## src/rtl/seq_det_pkg.sv

```systemverilog
// Shared types and reset-time defaults for the programmable sequence detector.
// Optional sticky interrupt is enabled in the top with SEQ_DET_IRQ_EN.
package seq_det_pkg;

  typedef enum logic [1:0] {
    IDLE = 2'd0,
    FILL = 2'd1,
    RUN  = 2'd2
  } state_t;

  // Default pattern is "101", bit0 being the most recent sample.
  localparam int   DEF_PATTERN = 5;
  localparam int   DEF_LEN     = 3;
  localparam logic DEF_OVERLAP = 1'b1;

endpackage

```

## src/rtl/seq_det_match.sv

```systemverilog
// Combinational compare of the low i_len bits of the shift history
// against the loaded pattern; bits at or above i_len are ignored.
module seq_det_match
  import seq_det_pkg::*;
#(
  parameter int PAT_MAX = 8,
  parameter int LEN_W   = $clog2(PAT_MAX + 1)
) (
  input  logic [PAT_MAX-1:0] i_hist,
  input  logic [PAT_MAX-1:0] i_pattern,
  input  logic [LEN_W-1:0]   i_len,
  output logic               o_match
);

  logic [PAT_MAX-1:0] w_mask;

  always_comb begin
    w_mask = '0;
    for (int i = 0; i < PAT_MAX; i++) begin
      if (i < int'(i_len)) w_mask[i] = 1'b1;
    end
  end

  assign o_match = (((i_hist ^ i_pattern) & w_mask) == '0);

endmodule

```

## src/rtl/seq_det_ctrl.sv

```systemverilog
// Programmable serial sequence detector: config handshake, IDLE/FILL/RUN
// control, overlap/non-overlap matching, saturating match counter.
// Define SEQ_DET_IRQ_EN to add a sticky match interrupt cleared by irq_ack.
//
// Config handshake: a transfer happens on a rising clk edge where
// cfg_valid && cfg_ready; cfg_ready is high only in IDLE, and the master
// holds its request until accepted.
module seq_det_ctrl
  import seq_det_pkg::*;
#(
  parameter int PAT_MAX = 8,
  parameter int CNT_W   = 8
) (
  input  logic                         clk,
  input  logic                         reset,
  input  logic                         cfg_valid,
  output logic                         cfg_ready,
  input  logic [PAT_MAX-1:0]           cfg_pattern,
  input  logic [$clog2(PAT_MAX+1)-1:0] cfg_len,
  input  logic                         cfg_overlap,
  input  logic                         start,
  input  logic                         stop,
  input  logic                         x_valid,
  input  logic                         x,
  output logic                         z,
  output logic                         busy,
  input  logic                         cnt_clr,
  output logic [CNT_W-1:0]             match_cnt,
  output logic                         irq,
  input  logic                         irq_ack,
  output logic [1:0]                   dbg_state
);

  localparam int LEN_W = $clog2(PAT_MAX + 1);
  localparam logic [LEN_W-1:0] MAX_LEN = LEN_W'(PAT_MAX);

  state_t             r_state, w_state_nxt;
  logic [PAT_MAX-1:0] r_hist, w_hist_nxt;
  logic [LEN_W-1:0]   r_fill, w_fill_nxt;
  logic [PAT_MAX-1:0] r_pattern;
  logic [LEN_W-1:0]   r_len;
  logic               r_overlap;
  logic               r_z;
  logic [CNT_W-1:0]   r_cnt;

  logic [LEN_W-1:0]   w_cfg_len;
  logic [LEN_W:0]     w_fill_inc;
  logic [LEN_W:0]     w_len_ext;
  logic [PAT_MAX-1:0] w_hist_shift;
  logic               w_active;
  logic               w_eval;
  logic               w_cmp;
  logic               w_match;
  logic               w_cfg_fire;

  assign cfg_ready  = (r_state == IDLE);
  assign busy       = (r_state != IDLE);
  assign dbg_state  = r_state;
  assign z          = r_z;
  assign match_cnt  = r_cnt;
  assign w_cfg_fire = cfg_valid && cfg_ready;

  // Length 0 would match everything; treat it as a single-bit pattern.
  always_comb begin
    w_cfg_len = cfg_len;
    if (cfg_len == '0)          w_cfg_len = LEN_W'(1);
    else if (cfg_len > MAX_LEN) w_cfg_len = MAX_LEN;
  end

  always_ff @(posedge clk) begin
    if (reset) begin
      r_pattern <= PAT_MAX'(DEF_PATTERN);
      r_len     <= LEN_W'(DEF_LEN);
      r_overlap <= DEF_OVERLAP;
    end else if (w_cfg_fire) begin
      r_pattern <= cfg_pattern;
      r_len     <= w_cfg_len;
      r_overlap <= cfg_overlap;
    end
  end

  assign w_fill_inc   = {1'b0, r_fill} + (LEN_W + 1)'(1);
  assign w_len_ext    = {1'b0, r_len};
  assign w_hist_shift = {r_hist[PAT_MAX-2:0], x};
  assign w_active     = (r_state != IDLE);
  // stop wins over a same-cycle sample, so such a sample never matches.
  assign w_eval       = w_active && !stop && x_valid && (w_fill_inc >= w_len_ext);
  assign w_match      = w_eval && w_cmp;

  seq_det_match #(
    .PAT_MAX (PAT_MAX),
    .LEN_W   (LEN_W)
  ) u_match (
    .i_hist    (w_hist_shift),
    .i_pattern (r_pattern),
    .i_len     (r_len),
    .o_match   (w_cmp)
  );

  always_ff @(posedge clk) begin
    if (reset) begin
      r_state <= IDLE;
      r_hist  <= '0;
      r_fill  <= '0;
    end else begin
      r_state <= w_state_nxt;
      r_hist  <= w_hist_nxt;
      r_fill  <= w_fill_nxt;
    end
  end

  always_comb begin
    w_state_nxt = r_state;
    w_hist_nxt  = r_hist;
    w_fill_nxt  = r_fill;
    unique case (r_state)
      IDLE: begin
        if (start) begin
          w_state_nxt = FILL;
          w_hist_nxt  = '0;
          w_fill_nxt  = '0;
        end
      end
      FILL, RUN: begin
        if (stop) begin
          w_state_nxt = IDLE;
        end else if (x_valid) begin
          w_hist_nxt = w_hist_shift;
          if (w_fill_inc >= w_len_ext) begin
            w_state_nxt = RUN;
            w_fill_nxt  = r_len;
          end else begin
            w_fill_nxt  = w_fill_inc[LEN_W-1:0];
          end
          // Non-overlap: restart the fill count so matched bits are not reused.
          if (w_match && !r_overlap) begin
            w_state_nxt = FILL;
            w_fill_nxt  = '0;
          end
        end
      end
      default: begin
        w_state_nxt = IDLE;
      end
    endcase
  end

  always_ff @(posedge clk) begin
    if (reset) r_z <= 1'b0;
    else       r_z <= w_match;
  end

  always_ff @(posedge clk) begin
    if (reset)                        r_cnt <= '0;
    else if (cnt_clr)                 r_cnt <= '0;
    else if (w_match && r_cnt != '1)  r_cnt <= r_cnt + CNT_W'(1);
  end

`ifdef SEQ_DET_IRQ_EN
  logic r_irq;

  // Set has priority over a same-cycle acknowledge.
  always_ff @(posedge clk) begin
    if (reset)        r_irq <= 1'b0;
    else if (w_match) r_irq <= 1'b1;
    else if (irq_ack) r_irq <= 1'b0;
  end

  assign irq = r_irq;
`else
  logic w_unused_irq_ack;
  assign w_unused_irq_ack = irq_ack;
  assign irq = 1'b0;
`endif

endmodule

```

## config.mk

```make
export PLATFORM = asap7
export DESIGN_NAME = seq_det_ctrl
export DESIGN_NICKNAME = d
export VERILOG_FILES = /design/src/rtl/seq_det_pkg.sv /design/src/rtl/seq_det_match.sv /design/src/rtl/seq_det_ctrl.sv
export SDC_FILE = /design/constraint.sdc
export NUM_CORES = 1
export LEC_CHECK = 0
export BUFFER_PORTS_ARGS = -buffer_cell BUFx2_ASAP7_75t_R
export CORE_MARGIN = 0.75
export CORE_UTILIZATION = 35
export CORNER = BC
export CTS_CLUSTER_SIZE = 28
export DETAILED_ROUTE_END_ITERATION = 6
export SYNTH_ARGS = -nofsm -noshare
export SYNTH_HDL_FRONTEND = slang
export SYNTH_SLANG_ARGS = --single-unit
```

## constraint.sdc

```tcl
# times in ps, capacitances in fF
create_clock -name clk -period 260 [get_ports clk]
set_input_delay 52 -clock clk [delete_from_list [all_inputs] [get_ports clk]]
set_output_delay 52 -clock clk [all_outputs]
set_load 1 [all_outputs]
```

* Word-level counts from Yosys, hierarchy flattened
Index checks and enable logic that the tools add are counted.
Word-level totals: input port bits 22, memories 0, memory bits (writable) 0, register bits 35, bits in latches 0, output and inout port bits 14, word-level logic and storage cells 74, bits in read-only memories 0
Operators by class: order comparisons 10, equal/unequal tests 8, mux-type cells 26, reductions and logical operators 18, $add $sub $neg 2, multiply operators 0, shift-type cells 0, divide/modulo/power cells 0, bitwise operators 2
Operators by type and width (number):
- $mux 4 | 7
- $mux 7 | 3
- $lt 3x4->1 const A | 4
- $pmux 7 s2 | 1
- $mux 2 | 5
- $add 8x1->8 const B | 1
- $and 8x8->8 | 1
- $logic_not 8->1 | 1
- $lt 1x4->1 const A | 2
- $lt 2x4->1 const A | 2
- $mux 1 | 8
- $ne 8x8->1 const B | 1
- $pmux 4 s2 | 1
- $xor 8x8->8 | 1
- $logic_and 1x1->1 | 7
- $add 4x1->5 const B | 1
- $ge 5x4->1 | 1
- $gt 4x4->1 const B | 1
- $logic_not 4->1 | 1
- $ne 2x2->1 const B | 2
- $ne 4x4->1 const B | 1
- $pmux 2 s2 | 1
- $reduce_and 4->1 | 1
- $reduce_bool 2->1 | 2
- 8 further kinds | 10

* Depth between registers and ports, before layout
depth in word-level cells 10, depth in mapped cells 10

* By module
A second synthesis with hierarchy kept.
Unflattened totals: cell total of the unflattened synthesis 238, area, all modules 30.006 um^2
Modules (own cells, without submodules):
- seq_det_ctrl | seq. area each 10.206 um^2, times used 1, cells each 217, area an instance 26.958 um^2
- seq_det_match | seq. area each 0.000 um^2, times used 1, cells each 21, area an instance 3.047 um^2

* Worst setup path after synthesis
Ideal clock, no wire load.
kind flip-flop to flip-flop, start register r_cnt[2] (netlist: match_cnt[2]), end register r_cnt[0] (netlist: match_cnt[0]), buffers on the path 0, setup time 15.0 ps, clock period less this slack 228.7 ps, data arrival time 213.6 ps, path slack 31.3 ps, cell stages (with the launch flop) 8, data required time 245.0 ps, path through DFFHQNx1 OR5x1 OR4x1 AND5x1 OA21x2 NAND2x1 XNOR2x2 AND2x2
Between the ends: cells in the longest elaborated chain, start to end 2
RTL lines:
- start, declared | RTL line seq_det_ctrl.sv:44 | logic [CNT_W-1:0] r_cnt;
- start signal, assigned | RTL line seq_det_ctrl.sv:156 | else if (w_match && r_cnt != '1) r_cnt <= r_cnt + CNT_W'(1);
- $ne 8x8->1 | RTL line seq_det_ctrl.sv:156
- $logic_and 1x1->1 | RTL line seq_det_ctrl.sv:156
No other way between the ends. A chain may end at the register's enable or synchronous reset.

* Worst setup path in the final report
start register r_len[2], end register r_state[1] (netlist: dbg_state[1])
Between the ends: cells in the longest elaborated chain, start to end 10
RTL lines:
- start, declared | RTL line seq_det_ctrl.sv:41 | logic [LEN_W-1:0] r_len;
- start signal, assigned | RTL line seq_det_ctrl.sv:73 | r_len <= LEN_W'(DEF_LEN);
- start signal, assigned | RTL line seq_det_ctrl.sv:77 | r_len <= w_cfg_len;
- $lt 1x4->1, or another cell as far along | RTL line seq_det_match.sv:20 | if (i < int'(i_len)) w_mask[i] = 1'b1;
- $mux 1 | RTL line seq_det_match.sv:20
- $and 8x8->8 | RTL line seq_det_match.sv:24 | assign o_match = (((i_hist ^ i_pattern) & w_mask) == '0);
- $logic_not 8->1 | RTL line seq_det_match.sv:24
- $logic_and 1x1->1 | RTL line seq_det_ctrl.sv:88 | assign w_match = w_eval && w_cmp;
- $logic_and 1x1->1 | RTL line seq_det_ctrl.sv:136 | if (w_match && !r_overlap) begin
- $mux 2 | RTL line seq_det_ctrl.sv:136
- $mux 2 | RTL line seq_det_ctrl.sv:127 | end else if (x_valid) begin
- $mux 2 | RTL line seq_det_ctrl.sv:125 | if (stop) begin
- $pmux 2 s2 | RTL line seq_det_ctrl.sv:116 | unique case (r_state)
- end signal, assigned | RTL line seq_det_ctrl.sv:106 | r_state <= w_state_nxt;
- end, declared | RTL line seq_det_ctrl.sv:37 | state_t r_state, w_state_nxt;
Several ways; a longest one is shown, not always the timed one. The select of a mux whose other input is x is not followed.

==> results.py <==
metrics = {
    "setup_path": {
        "timing.critical_path.fanout_max": 12,
        "timing.setup.critical_path_class": "reg -> reg",
        "crit_required_ps": 290,
        "kind_of_launch_point_of_the_worst_setup_path": "flop",
        "critPathCaptureType": "flop",
        "cp_data_arrival_time_ps": 264,
    },
    "synthesis": {
        "yosys-top-cells-area": "DFFHQNx1_ASAP7_75t_R 35%, OA211x2_ASAP7_75t_R 5.5%, XNOR2x2_ASAP7_75t_R 5.4%",
        "synth_fa_ha_area_frac": 0.004455,
        "synth_xor_area_frac": 0.07723,
        "synth_fp_nets": 252,
        "yosys.area_share.simple": 0.2505,
        "combinational_family_with_the_most_area_after_synthesis": "simple AND/OR/NAND/NOR gates",
        "proportion_of_synthesized_chip_area_in_sequential_cells": 0.3465,
        "synth_compound_area_frac": 0.2376,
        "post-synth-top-area-cell": "DFFHQNx1_ASAP7_75t_R",
        "distinct_cell_type_count_after_synthesis": 40,
        "synthCells": 230,
        "synth_area_um2": 29.45,
        "average_cell_area_after_synthesis_um2": 0.1281,
        "postSynthRegisterBits": 35,
        "yosysWarnings": 1,
        "post-synth-top-area-fraction": 0.3465,
    },
    "drt": {
        "postRouteWirelength_um": 527,
        "route.vias.total": 2044,
        "count_of_antenna_violating_nets_left_after_detailed_routing": 0,
        "drt_pass1_iterations": 3,
        "routedWlPerCell_um": 1.587,
        "drt_drc_violations_left": 0,
        "vias_per_cell": 6.157,
        "number_of_violations_reported_at_the_end_of_detailed_routing_iteration_0": 35,
    },
    "placement": {
        "dp.final_hpwl_um": 406,
        "port_buffers": 33,
        "gp_congestion": 0.5313,
    },
    "clock_tree": {
        "cts_made_buffers": 5,
        "clock_tree_from_tritoncts": "built",
        "clock_slew_seen_by_the_registers_of_the_worst_setup_and_hold_paths_ps": 25,
        "ctsHtreeMaxLevel": 2,
        "maximum_buffer_depth_of_the_clock_tree": 2,
        "cts-root-buf": "BUFx2_ASAP7_75t_R",
        "post_cts.resized_instances": 0,
        "clock_sink_count": 35,
        "post_cts.repair.setup_buffers": 0,
        "post_cts_hold_buffer_count": 0,
        "clock_latency_ps": 38,
    },
    "floorplan": {
        "chipWidth_um": 10.67,
        "area_enclosed_by_the_die_boundary_um2": 113.9,
        "floorplan.initialDensity": 0.3622,
        "rows": 33,
        "core_region_area_um2": 81.31,
        "floorplan.io_pins": 36,
        "fp.dieH_um": 10.67,
    },
    "finish": {
        "fillCellCount": 434,
        "finalNetCount": 287,
        "drive_above_1_share": 0.4361,
        "synthToLayoutAreaGrowth_pct": 15.49,
        "finish.utilization": 0.4183,
        "antenna-diode-count": 0,
    },
    "grt": {
        "grt_start_max_net_pins": 21,
        "grt_first_pass_wirelength_um": 879,
        "grt_pass1_vias": 1989,
        "grt.overflow.total": 0,
        "global_route.usage.total": 0.05988,
    },
    "timing": {
        "worst_slew_margin_rel": 0.6122,
        "timing_worst_slew_pin_value_ps": 124.1,
        "clock.fmax_mhz": 4263,
        "final.period_utilization": 0.9021,
        "final_period_minus_worst_setup_slack_ps": 234.5,
        "report.final.slew_viol_count": 0,
        "fin_worst_skew_ps": 3.896,
        "rsz0062_at_grt": "no",
        "number_of_endpoints_failing_setup_at_the_final_stage": 0,
        "totalNegativeSetupSlack_ps": 0,
        "report.final.hold_viol_count": 0,
    },
    "power": {
        "ir_drop_mv": 2.838,
        "leakagePower_uw": 0.02158,
        "powerDensity_mw_per_mm2": 14830,
        "total_power_uw": 504.5,
    },
    "status": {
        "status": "finished, final reports clean",
    },
    "job": {
        "count_of_maximum_capacitance_violations": 0,
    },
    "worst_hold_path": {
        "hp-class": "in -> reg",
    },
}
==> area by class of cell <==
class / instances / area, µm² / area share
Multi-Input combinational cell: 156 / 16.78 / 0.4934
Sequential cell: 35 / 10.21 / 0.3000
Timing Repair Buffer: 42 / 3.193 / 0.09387
Tap cell: 66 / 1.925 / 0.05658
Inverter: 24 / 1.123 / 0.03300
Clock buffer: 8 / 0.7436 / 0.02186
Tie cell: 1 / 0.04374 / 0.001286
==> registers in the layout, summed over array words and instances, names as in the netlist <==
register / flops
z: 1
r_hist: 7
r_pattern: 8
r_fill: 4
r_overlap: 1
dbg_state: 2
match_cnt: 8
r_len: 4
==> final timing paths <==
path	from	end	slack [ps]	cells after the start
max	r_len[2]$_SDFFE_PP0P_	dbg_state[1]$_SDFFE_PP0P_	25	8
min	cfg_pattern[7]	r_pattern[7]$_SDFFE_PP0P_	32	2
max reg2reg	r_len[2]$_SDFFE_PP0P_	dbg_state[1]$_SDFFE_PP0P_	25	8
min reg2reg	r_overlap$_SDFFE_PP1P_	r_overlap$_SDFFE_PP1P_	48	2
==> stage by stage <==
stage | cell area (µm²) | setup slack (ps) | instances | hold WS, ps
floorplan | 29.45 | 31.32 | 230 | 44.88
global placement | 33.27 | 21.47 | 324 | 46.65
detailed placement | 33.27 | 20.91 | 324 | 46.84
CTS | 34.02 | 24.64 | 332 | 31.24
global route | 34.02 | 16.27 | 332 | 29.64
finish | 34.02 | 25.45 | 332 | 31.85
==> cells in the final DEF (no fill, tap or decap), types with 2 or more instances in the layout <==
| cell type | n |
|---|---|
| BUFx3_ASAP7_75t_R | 9 |
| DFFHQNx1_ASAP7_75t_R | 35 |
| BUFx2_ASAP7_75t_R | 40 |
| XOR2x2_ASAP7_75t_R | 2 |
| NOR2x1_ASAP7_75t_R | 15 |
| OA211x2_ASAP7_75t_R | 14 |
| AND5x1_ASAP7_75t_R | 3 |
| AO32x1_ASAP7_75t_R | 3 |
| XNOR2x1_ASAP7_75t_R | 2 |
| AO21x1_ASAP7_75t_R | 13 |
| NAND2x1_ASAP7_75t_R | 18 |
| OA21x2_ASAP7_75t_R | 14 |
| OR3x1_ASAP7_75t_R | 11 |
| OR2x2_ASAP7_75t_R | 7 |
| XNOR2x2_ASAP7_75t_R | 10 |
| AO221x1_ASAP7_75t_R | 3 |
| AND3x1_ASAP7_75t_R | 8 |
| OAI21x1_ASAP7_75t_R | 4 |
| INVx1_ASAP7_75t_R | 23 |
| AOI21x1_ASAP7_75t_R | 3 |
| AND2x2_ASAP7_75t_R | 10 |
| AND4x1_ASAP7_75t_R | 2 |
==> layer usage <==
layer  up-vias  global-route usage  routed length (µm)
M6           0                   0                   0
M3          83              0.1193                 250
M4          18             0.02166                  37
M1         854                   -                   -
M7           -                   0                   0
M2        1089              0.1370                 229
M5           0             0.01277                  10
==> worst max-delay path: stages, from the launching register on <==
cell and delay, ps:
DFFHQNx1_ASAP7_75t_R 50, INVx1_ASAP7_75t_R 29, OA211x2_ASAP7_75t_R 27, OAI22x1_ASAP7_75t_R 9, AO21x1_ASAP7_75t_R 27, BUFx3_ASAP7_75t_R 27
NAND2x1_ASAP7_75t_R 18, AND4x1_ASAP7_75t_R 23, OA21x2_ASAP7_75t_R 15
==> power breakdown <==
group	leakage [µW]	internal [µW]	total [µW]	switching, µW
clock network	0.000533	61.5	130	68.4
logic	0.0155	72.1	145	72.7
registers	0.00558	218	230	11.8
total	0.0216	352	504	153
==> synth_stat cells (all sizes together) <==
cell     n
AO33     1
NOR2    15
OA21    14
AO31     1
OA211   14
OR5      1
NAND2   18
AO21    13
DFFHQN  35
OR2      7
AO221    3
OAI22    1
XNOR2   12
AO32     3
OA22     1
BUF     14
AND5     3
AND4     3
OAI21    4
OR4      1
AOI211   1
XOR2     2
AND3     9
OR3     12
INV     24
MAJ      1
AOI221   1
AOI22    1
AND2    11
TIELO    1
AOI21    3
==> kinds of logic (layout without fill, tap and decap cells) <==
| kind of cell | count (synthesis) | after routing |
|---|---|---|
| and+or+nand+nor | 80 | 80 |
| AOI/OAI and AO/OA | 61 | 61 |
| buffers and inverters | 38 | 74 |
| DFF | 35 | 35 |
| xor gates and xnor gates | 14 | 14 |
| adders and majority gates | 1 | 1 |
| other | 1 | 1 |
No activity file was read; power rests on OpenSTA's default activity.
